<file path="config.mk">
export PLATFORM = ihp-sg13g2
export DESIGN_NAME = mrt_poly_normalize_flat
export DESIGN_NICKNAME = d
export VERILOG_FILES = /design/src/rtl/mrt_pkg.sv /design/src/rtl/mrt_poly_normalize_if.sv /design/src/rtl/mrt_poly_normalize_shift_sub_step.sv /design/src/rtl/mrt_poly_normalize.sv /design/src/flat_wrapper.sv
export SDC_FILE = /design/constraint.sdc
export NUM_CORES = 2
export LEC_CHECK = 0
export ABC_AREA = 1
export BUFFER_PORTS_ARGS = -buffer_cell sg13g2_buf_2
export CAP_MARGIN = 20
export CORE_MARGIN = 20
export CORE_UTILIZATION = 45
export CTS_BUF_LIST = sg13g2_buf_16
export DETAILED_ROUTE_END_ITERATION = 8
export PLACE_DENSITY = 0.64
export SYNTH_ARGS = -nofsm -noshare
export SYNTH_HDL_FRONTEND = slang
export SYNTH_SLANG_ARGS = --single-unit
</file>
<file path="constraint.sdc">
create_clock -name clk_i -period 4.04 [get_ports clk_i]
set_input_delay 0.202 -clock clk_i [delete_from_list [all_inputs] [get_ports clk_i]]
set_output_delay 0.202 -clock clk_i [all_outputs]
set_load 0.1 [all_outputs]
</file>
<file path="src/rtl/mrt_pkg.sv">
// Shared constants, types and the reference value helper for the minroot
// output normalizer (redundant poly -> canonical integer mod the Pallas prime).
package mrt_pkg;

  localparam int NumCoeffs  = 17;
  localparam int WordBits   = 16;
  localparam int CoeffBits  = 17;
  localparam int TargetBits = 256;
  localparam int IterBits   = 48;

  localparam int NumBits    = WordBits * (NumCoeffs - 1) + CoeffBits;
  localparam int RedAccBits = NumBits + 1;
  localparam int ModMsb     = 254;
  localparam int RedSteps   = RedAccBits - (ModMsb + 1) + 1;
  localparam int CtrBits    = 5;
  localparam int CarryBits  = 2;
  localparam int SumBits    = CoeffBits + 1;

  localparam logic [TargetBits-1:0] Modulus =
    256'h40000000000000000000000000000000224698fc094cf91b992d30ed00000001;
  localparam logic [RedAccBits-1:0] ModulusAcc = RedAccBits'(Modulus);

  typedef logic [NumCoeffs-1:0][CoeffBits-1:0] poly_t;

  typedef enum logic [1:0] {
    IDLE,
    CARRY,
    REDUCE,
    OUT
  } norm_state_e;

  function automatic logic [RedAccBits-1:0] poly_value(input poly_t poly);
    logic [RedAccBits-1:0] sum;
    sum = '0;
    for (int i = 0; i < NumCoeffs; i++) begin
      sum = sum + (RedAccBits'(poly[i]) << (WordBits * i));
    end
    return sum;
  endfunction

endpackage

</file>
<file path="src/rtl/mrt_poly_normalize_if.sv">
// Job/result handshake bundle between the minroot engine, the normalizer
// and the result consumer. Signal suffixes are from the normalizer's view.
interface mrt_poly_normalize_if;
  import mrt_pkg::*;

  logic                  in_valid_i;
  logic                  in_ready_o;
  poly_t                 in_poly_i;
  logic [IterBits-1:0]   in_tag_i;
  logic                  out_valid_o;
  logic                  out_ready_i;
  logic [TargetBits-1:0] out_data_o;
  logic [IterBits-1:0]   out_tag_o;
  logic                  busy_o;

  modport master (
    output in_valid_i,
    output in_poly_i,
    output in_tag_i,
    output out_ready_i,
    input  in_ready_o,
    input  out_valid_o,
    input  out_data_o,
    input  out_tag_o,
    input  busy_o
  );

  modport slave (
    input  in_valid_i,
    input  in_poly_i,
    input  in_tag_i,
    input  out_ready_i,
    output in_ready_o,
    output out_valid_o,
    output out_data_o,
    output out_tag_o,
    output busy_o
  );

endinterface

</file>
<file path="src/rtl/mrt_poly_normalize_shift_sub_step.sv">
// One step of binary long reduction: subtract Modulus << shift from the
// accumulator when it fits, reporting whether the subtraction happened.
module mrt_shift_sub_step
  import mrt_pkg::*;
(
  input  logic [RedAccBits-1:0] acc,
  input  logic [CtrBits-1:0]    shift,
  output logic [RedAccBits-1:0] acc_sub,
  output logic                  took_sub
);

  logic [RedAccBits-1:0] shifted_mod;

  always_comb begin
    shifted_mod = ModulusAcc << shift;
    took_sub    = (acc >= shifted_mod);
    acc_sub     = took_sub ? (acc - shifted_mod) : acc;
  end

endmodule

</file>
<file path="src/rtl/mrt_poly_normalize.sv">
// Output normalizer: serial carry resolution of the redundant poly followed
// by a fixed-length shift/subtract reduction into [0, Modulus).
module mrt_poly_normalize
  import mrt_pkg::*;
(
  input  logic                clk_i,
  input  logic                rst_i,
  mrt_poly_normalize_if.slave bus
);

  norm_state_e           state, state_next;
  poly_t                 poly_q, poly_next;
  logic [IterBits-1:0]   tag_q, tag_next;
  logic [RedAccBits-1:0] acc, acc_next;
  logic [CtrBits-1:0]    ctr, ctr_next;
  logic [CarryBits-1:0]  carry, carry_next;
  logic [TargetBits-1:0] out_data, out_data_next;
  logic [IterBits-1:0]   out_tag, out_tag_next;

  logic [SumBits-1:0]    coeff_sum;
  logic [RedAccBits-1:0] sub_acc;
  logic                  took_sub;

  // ctr is the coefficient index in CARRY and the shift amount in REDUCE
  assign coeff_sum = SumBits'(poly_q[ctr]) + SumBits'(carry);

  mrt_shift_sub_step u_sub_step (
    .acc      (acc),
    .shift    (ctr),
    .acc_sub  (sub_acc),
    .took_sub (took_sub)
  );

  always_ff @(posedge clk_i) begin
    if (rst_i) begin
      state    <= IDLE;
      poly_q   <= '0;
      tag_q    <= '0;
      acc      <= '0;
      ctr      <= '0;
      carry    <= '0;
      out_data <= '0;
      out_tag  <= '0;
    end else begin
      state    <= state_next;
      poly_q   <= poly_next;
      tag_q    <= tag_next;
      acc      <= acc_next;
      ctr      <= ctr_next;
      carry    <= carry_next;
      out_data <= out_data_next;
      out_tag  <= out_tag_next;
    end
  end

  always_comb begin
    state_next    = state;
    poly_next     = poly_q;
    tag_next      = tag_q;
    acc_next      = acc;
    ctr_next      = ctr;
    carry_next    = carry;
    out_data_next = out_data;
    out_tag_next  = out_tag;

    bus.in_ready_o  = 1'b0;
    bus.out_valid_o = 1'b0;
    bus.busy_o      = 1'b1;

    unique case (state)
      IDLE: begin
        bus.in_ready_o = 1'b1;
        bus.busy_o     = 1'b0;
        if (bus.in_valid_i) begin
          poly_next  = bus.in_poly_i;
          tag_next   = bus.in_tag_i;
          acc_next   = '0;
          ctr_next   = '0;
          carry_next = '0;
          state_next = CARRY;
        end
      end

      CARRY: begin
        if (ctr == CtrBits'(NumCoeffs - 1)) begin
          // The top coefficient keeps its full sum, so no carry is lost
          acc_next[RedAccBits-1:WordBits*(NumCoeffs-1)] = coeff_sum;
          carry_next = '0;
          ctr_next   = CtrBits'(RedSteps - 1);
          state_next = REDUCE;
        end else begin
          acc_next[int'(ctr)*WordBits +: WordBits] = coeff_sum[WordBits-1:0];
          carry_next = coeff_sum[SumBits-1:WordBits];
          ctr_next   = ctr + 1'b1;
        end
      end

      REDUCE: begin
        if (took_sub) begin
          acc_next = sub_acc;
        end
        if (ctr == '0) begin
          out_data_next = sub_acc[TargetBits-1:0];
          out_tag_next  = tag_q;
          state_next    = OUT;
        end else begin
          ctr_next = ctr - 1'b1;
        end
      end

      OUT: begin
        bus.out_valid_o = 1'b1;
        if (bus.out_ready_i) begin
          state_next = IDLE;
        end
      end

      default: begin
        state_next = IDLE;
      end
    endcase
  end

  assign bus.out_data_o = out_data;
  assign bus.out_tag_o  = out_tag;

  // The shift-subtract ladder only works if each step starts below 2*(M<<ctr)
  a_reduce_invariant : assert property (@(posedge clk_i) disable iff (rst_i)
    (state == REDUCE) |->
      ({1'b0, acc} < ({1'b0, ModulusAcc} << (ctr + 1'b1))));

  a_out_canonical : assert property (@(posedge clk_i) disable iff (rst_i)
    (state == OUT) |-> (out_data < Modulus));

  a_carry_bound : assert property (@(posedge clk_i) disable iff (rst_i)
    (state == CARRY) |-> (carry <= CarryBits'(2)));

endmodule

</file>
<file path="src/flat_wrapper.sv">
// flat-port wrapper written by rule: the top's interface ports become plain ports
module mrt_poly_normalize_flat import mrt_pkg::*;
  (clk_i, rst_i, bus_in_valid_i, bus_in_poly_i, bus_in_tag_i, bus_out_ready_i, bus_in_ready_o, bus_out_valid_o, bus_out_data_o, bus_out_tag_o, bus_busy_o);
  mrt_poly_normalize_if bus_i ();
  input  logic clk_i;
  input  logic rst_i;
  input wire logic [$bits(bus_i.in_valid_i)-1:0] bus_in_valid_i;
  input wire logic [$bits(bus_i.in_poly_i)-1:0] bus_in_poly_i;
  input wire logic [$bits(bus_i.in_tag_i)-1:0] bus_in_tag_i;
  input wire logic [$bits(bus_i.out_ready_i)-1:0] bus_out_ready_i;
  output wire logic [$bits(bus_i.in_ready_o)-1:0] bus_in_ready_o;
  output wire logic [$bits(bus_i.out_valid_o)-1:0] bus_out_valid_o;
  output wire logic [$bits(bus_i.out_data_o)-1:0] bus_out_data_o;
  output wire logic [$bits(bus_i.out_tag_o)-1:0] bus_out_tag_o;
  output wire logic [$bits(bus_i.busy_o)-1:0] bus_busy_o;
  assign bus_i.in_valid_i = bus_in_valid_i;
  assign bus_i.in_poly_i = bus_in_poly_i;
  assign bus_i.in_tag_i = bus_in_tag_i;
  assign bus_i.out_ready_i = bus_out_ready_i;
  assign bus_in_ready_o = bus_i.in_ready_o;
  assign bus_out_valid_o = bus_i.out_valid_o;
  assign bus_out_data_o = bus_i.out_data_o;
  assign bus_out_tag_o = bus_i.out_tag_o;
  assign bus_busy_o = bus_i.busy_o;
  mrt_poly_normalize u_core (.clk_i(clk_i), .rst_i(rst_i), .bus(bus_i));
endmodule
</file>
After elaboration in Yosys (flattened, before gate mapping)
Index checks and enable logic that the tools add are counted.
{"block": "word_totals", "register_bits": 924, "in_bits": 341, "out_inout_bits": 307, "elab_cells": 81}
{"block": "classes", "n_addsub": 5, "order_cmp": 2, "n_eq_ne": 11, "n_shift": 3, "n_mux": 24, "n_reduce_logical": 11}
{"cell": "2-to-1 mux 274 bit", "n": 3}
{"cell": "one-hot mux 274 bit (3 select lines)", "n": 1}
{"cell": "bitwise mux 274 bit", "n": 1}
{"cell": "greater-or-equal comparator 274 bit", "n": 1}
{"cell": "variable shift 16 x 33 -> 274 bit, first input constant", "n": 1}
{"cell": "indexed part select 16 x 33 -> 274 bit", "n": 1}
{"cell": "<< shifter 255 x 5 -> 274 bit, first input constant", "n": 1}
{"cell": "subtractor 274 bit", "n": 1}
{"cell": "2-to-1 mux 256 bit", "n": 1}
{"cell": "binary-select mux 17 bit (select 5 bit)", "n": 1}
{"cell": "negator 9 -> 33 bit", "n": 1}
{"cell": "adder 17 x 2 -> 18 bit", "n": 1}
{"cell": "2-to-1 mux 18 bit", "n": 1}
{"cell": "2-to-1 mux 17 bit", "n": 1}
{"cell": "2-to-1 mux 5 bit", "n": 3}
{"cell": "one-hot mux 5 bit (3 select lines)", "n": 1}
{"cell": "2-to-1 mux 2 bit", "n": 6}
{"cell": "!= test 2 bit, second input constant", "n": 4}
{"cell": "one-hot mux 2 bit (4 select lines)", "n": 1}
{"cell": "AND reduction 4 bit", "n": 2}
{"cell": "less-than comparator 5 x 6 -> 1 bit, second input constant", "n": 1}
{"cell": "!= test 2 x 1 -> 1 bit, second input constant", "n": 3}
{"cell": "AND reduction 2 bit", "n": 3}
{"cell": "AND reduction 3 bit", "n": 2}
{"cell": "11 further kinds", "n": 14}

Logic depth before layout (Yosys ltp)
{"block": "logic_depth", "depth_word": 7, "depth_mapped": 60, "ltp_nobuf": 56}

Modules after synthesis
From an unflattened synthesis, not the netlist that was laid out.
{"block": "unflattened", "hier_cells": 10107, "hier_area_um2": 123251.4}
{"module": "mrt_poly_normalize", "n_inst": 1, "cells_per_inst": 5463, "area_each_um2": 84024.3, "seq_area_each_um2": 45265.7}
{"module": "mrt_shift_sub_step", "n_inst": 1, "cells_per_inst": 4644, "area_each_um2": 39227.1, "seq_area_each_um2": 0.0}

Worst setup path before layout
OpenSTA, ideal clock, no wires.
{"block": "synth_timing", "path_type": "register to register", "from": "register u_core.ctr[2]", "to": "register u_core.acc[100]", "setup_time_ns": 0.138, "arrival_time_ns": 3.629, "required_time_ns": 3.902, "setup_slack_ns": 0.273, "stages_incl_launch_ff": 60, "n_path_buf": 10, "period_less_slack_ns": 3.767, "path_cell_list": "dfrbpq_1 > buf_16 > inv_8 > buf_16 > nor2_2 > buf_8 > nand2_2 > nor2_2 > buf_8 > inv_8 > nand2_2 > nand2_2 > nor2_2 > nand3_1 > nand2_2 > nand2_2 > nand2_2 > nand2_2 > (+24 left out) > nand2b_2 > nand2_2 > nand3_1 > nand2_2 > nand2_2 > nand2_2 > nand3_1 > nand2_2 > inv_8 > nand2_1 > and2_1 > buf_8 > nand2_2 > buf_8 > buf_8 > buf_16 > buf_8 > a221oi_1"}
{"block": "synth_via", "elab_chain_len": 7, "elab_cells_between_ends": 18, "cone_classes": "3 x add/sub; 1 x order compare; 3 x eq/ne; 3 x shift; 7 x mux; 1 x reduce/logical"}
{"element": "from (decl)", "line": "mrt_poly_normalize.sv:15", "source": "logic [CtrBits-1:0] ctr, ctr_next;"}
{"element": "from (signal assigned)", "line": "mrt_poly_normalize.sv:49", "source": "ctr <= ctr_next;"}
{"element": "binary-select mux 17 bit (select 5 bit)", "line": "mrt_poly_normalize.sv:25", "source": "assign coeff_sum = SumBits'(poly_q[ctr]) + SumBits'(carry);"}
{"element": "2-to-1 mux 17 bit (not written as such)", "line": "mrt_poly_normalize.sv:25"}
{"element": "adder 17 x 2 -> 18 bit", "line": "mrt_poly_normalize.sv:25"}
{"element": "indexed part select 16 x 33 -> 274 bit", "line": "mrt_poly_normalize.sv:92", "source": "acc_next[int'(ctr)*WordBits +: WordBits] = coeff_sum[WordBits-1:0];"}
{"element": "bitwise mux 274 bit", "line": "mrt_poly_normalize.sv:92"}
{"element": "2-to-1 mux 256 bit", "line": "mrt_poly_normalize.sv:85", "source": "if (ctr == CtrBits'(NumCoeffs - 1)) begin"}
{"element": "one-hot mux 274 bit (3 select lines)", "line": "mrt_poly_normalize.sv:70", "source": "unique case (state)"}
{"element": "to (signal assigned)", "line": "mrt_poly_normalize.sv:48", "source": "acc <= acc_next;"}
{"element": "to (decl)", "line": "mrt_poly_normalize.sv:14", "source": "logic [RedAccBits-1:0] acc, acc_next;"}
Parallel ways exist; a longest one is shown, timed or not. The select of a mux whose other input is x is not followed.
A chain may end at the register's enable or synchronous reset.

Worst setup path in the final report
{"block": "layout_timing", "from": "register u_core.ctr[1]", "to": "register u_core.acc[5]"}
Same word-level chain as after synthesis.

==> run summary <==
The flow ran to the end, but the final reports show violations. The final reports fail on fanout limit, setup timing. The core region area came out at 274,000 um2. In the final design database the tool counted 14,100 nets. The path class of the lowest-slack min-delay path is in -> reg.

The number of antenna violations at the first check in global routing was 0. TritonCTS built the clock tree. The height of the chip came out at 566 um.

The post-synthesis xor/xnor area fraction is 0.0209. The routed wirelength normalized by instance count is 32.0 um. Setup violations remaining at the end of the flow were counted as 530. The via count of the first global-routing pass is 80,800. The number of antenna diodes in the final layout is 0. The finished layout holds 13,800 standard cells, fillers aside. For the worst setup path, the data required time is 4.33 ns.

Including well taps, the total number of placed cells is 12,800. The depth of the CTS H-tree came out at 5. The total buffers and inverters traversed by the critical path came out at 49. After layout, the minimum clock period comes to 5.10 ns. After detailed routing, the total wire length is 441 mm. The layout-stage area growth over the synthesis result came out at 33.0%. After synthesis, the largest family of logic cells by area is compound AO/OA/AOI/OAI gates.

The cell at the slowest stage of the critical path is dfrbpq_2. For this run, the total global-route usage over all layers was measured as 0.171. The final hold violation count came out at 0.

The clock skew is 0.0341 ns. The dominant synthesized flop cell is dfrbpq_1. Setup repair after global routing could not meet its margin everywhere. The maximum fanout encountered on the critical timing path came out at 5. In this run the remaining antenna-violating nets after routing total 0. The remaining max-slew budget at the tightest pin came out at 0.705.

The peak supply drop came out at 23,900 uV. The post-synthesis register bit count is 924. The utilization after layout came out at 0.604. The number of optimization iterations in the first detailed-route pass is 5. In this run the worst setup path begins at u_core.ctr[1]$_SDFFE_PP0P_.

The delay of the slowest cell on the worst path came out at 0.21 ns. In this run the critical register-to-register path is launched from u_core.ctr[1]$_SDFFE_PP0P_. Row generation in the floorplan step produced 138 rows.

Broken down by cell family, the worst path's largest delay share belongs to buffers and inverters. Timing would allow up to 196 MHz. The max-fanout violation count is 1.

For this configuration, the core starts out at a cell density of 0.454. The DRC violation count after routing is 0. The ratio of final minimum period to clock period is 1.26.

The worst slack at placement is -0.349 ns. A synthesized cell averages 12.4 um2. The share of the Yosys chip area taken by registers is 0.364. The routed design uses 202 mm of Metal3 wire. The slew at the pin closest to its max-slew limit came out at 0.740 ns.

The number of top-level pins is 648. STA puts the critical path data arrival time at 5.40 ns. The weighted congestion at the end of routability-driven global placement came out at 0.669. The post-synthesis compound-gate area fraction is 0.249.

The first-pass GRT wire length is 625 mm. The post-synthesis instance area came out at 125,000 um2. After legalization and detailed placement, the total HPWL measured 348 mm. In this run the tool buffered the top-level ports with 647 buffer cells. The tap cell count came out at 0. The later pin in the worst-skew pair is clocked with a latency of 0.45 ns. The deepest clock path buffer count is 4.

The clock root buffer master is buf_16. The cell count after synthesis came out at 10,000. The wire length on Metal4 is 49.2 mm. The routed via count came out at 83,800. The total power density per cell area is 401 nW/um2.

Counting distinct cell types in the post-synthesis netlist gives 42. Among the stages of the critical path, the cell type that occurs most often is buf_1. The type of element capturing the critical path is a flip-flop.

The horizontal die dimension is 566 um. The top cell types in the final layout, fill and taps aside, are 2,118 x buf_1, 1,432 x o21ai_1, 1,423 x inv_1. The leakage power summed over all cells is 7800 nW. The final count of pins violating max slew came to 0. After the first detailed-routing iteration, the DRC count stood at 7,407.

The synthesized-area fraction occupied by and/or/nand/nor cells came out at 0.216. The remaining global-route overflow came out at 0. The max-capacitance violation count is 0.

The wire length on Metal2 came out at 184 mm. The post-detailed-route via-to-cell ratio came out at 6.07. The clock edge transition at the registers on the reported setup and hold paths came out at 0.03 ns. The proportion of synthesized area in mux cells is 0.00160. Fill cells in the final layout number 15,100. In this run the most critical hold path is launched from bus_in_poly_i[6].

Clock tree synthesis inserted a total of 165 buffers. The library cell used most frequently in the layout, excluding fill and tap cells, is buf_1. The yosys synthesis warning count is 1. The worst setup path is of the reg -> reg kind.

The maximum number of pins on one net before global-route repair came out at 17. The worst setup path is launched from a flip-flop. The floorplan step defined a die boundary enclosing 320,000 um2. The fraction of layout cells with a size suffix above 1 came out at 0.140. The worst setup slack after layout came out at -1.06 ns. The clock net sink count came out at 924.
==> cells in the mapped netlist, types with 9 or more instances <==
| master | count | area [um2] |
|---|---|---|
| o21ai_1 | 1432 | 13000 |
| a21oi_1 | 1451 | 13200 |
| buf_16 | 62 | 2810 |
| xor2_1 | 43 | 624 |
| nand4_1 | 25 | 272 |
| nor4_1 | 79 | 860 |
| dfrbpq_1 | 924 | 45300 |
| buf_8 | 73 | 1720 |
| buf_2 | 38 | 345 |
| inv_2 | 41 | 298 |
| xnor2_1 | 136 | 1970 |
| nand3_1 | 352 | 3190 |
| and2_1 | 49 | 445 |
| nor2_2 | 44 | 479 |
| a22oi_1 | 170 | 1840 |
| nor2b_1 | 77 | 699 |
| or4_1 | 9 | 131 |
| inv_4 | 10 | 109 |
| mux2_1 | 11 | 200 |
| a21o_1 | 46 | 584 |
| nor2_1 | 1167 | 8470 |
| nand2b_1 | 203 | 1840 |
| nand2_1 | 940 | 6820 |
| nor3_1 | 117 | 1060 |
| nand2_2 | 194 | 2110 |
| buf_4 | 72 | 1050 |
| a221oi_1 | 159 | 2310 |
| inv_1 | 1431 | 7790 |
| buf_1 | 597 | 4330 |
==> cell type report <==
| class | instances | area [um2] | area share |
|---|---|---|---|
| Tie cell | 924 | 6710 | 0.0405 |
| Sequential cell | 924 | 45300 | 0.273 |
| Clock inverter | 2 | 14.5 | 0.0000877 |
| Clock buffer | 177 | 8030 | 0.0485 |
| Inverter | 1489 | 8390 | 0.0507 |
| Multi-Input combinational cell | 6744 | 62100 | 0.375 |
| Timing Repair Buffer | 3541 | 35100 | 0.212 |
==> path summary, 6_finish.rpt <==
path,endpoint,slack [ns],cells after the start
worst max-delay path,u_core.acc[5]$_SDFFE_PP0P_,-1.06,61
worst min-delay path,u_core.poly_q[6]$_SDFFE_PP0P_,0.14,3
worst max register to register,u_core.acc[5]$_SDFFE_PP0P_,-1.06,61
worst min register to register,u_core.poly_q[82]$_SDFFE_PP0P_,0.29,2
==> flip-flops by register name, indices dropped and copies added (netlist names) <==
signal                 flops
u_core.poly_q            289
u_core.acc               274
u_core.bus.out_data_o    256
u_core.bus.out_tag_o      48
u_core.tag_q              48
u_core.ctr                 5
u_core.carry               2
u_core.state               2
==> metrics by stage <==
step | hold WS [ns] | TNS [ns] | cell area (um2) | power, mW
CTS | 0.00115 | -5.62 | 165000 | 64.4
finish | 0.143 | -180.29 | 166000 | 66.3
detailed placement | 0.279 | -65.40 | 144000 | 50.4
floorplan | 0.266 | 0 | 131000 | 38.0
global placement | 0.276 | -35.87 | 144000 | 50.1
global route | 0.0321 | -323.79 | 166000 | 69.4
==> worst register-to-register path: cells and delay by family (launching register included) <==
family | cells | stage delay (ns)
and+or+nand+nor | 10 | 0.88
DFF | 1 | 0.21
buffers and inverters | 49 | 3.62
AOI/OAI and AO/OA | 2 | 0.23
==> kinds of logic (layout without fill, tap and decap cells) <==
group / count (synthesis) / after routing
compound gates: 3264 / 3264
xor+xnor: 179 / 179
buf+inv: 2333 / 5209
flops: 924 / 924
mux: 11 / 11
other cells: 1 / 924
simple gates: 3290 / 3290
==> routing by layer <==
metal / vias up / share of wire / global-route usage
Metal5: - / 0.013 / 0.00488
Metal4: 377 / 0.11 / 0.0295
Metal3: 5281 / 0.46 / 0.288
Metal2: 38100 / 0.42 / 0.369
Metal1: 40100 / - / -
==> timing repair <==
action,in CTS,in global routing
setup buffers,427,78
endpoints found under the setup margin,512,530
hold buffers,337,0
pin swaps,227,68
endpoints found under the hold margin,338,0
gates resized for setup,548,95
==> power by group <==
part           internal (mW)  switching (mW)
clock network           6.38            3.16
logic                   15.0            24.6
registers               15.9            1.25
(Power assumes the default switching activity.)
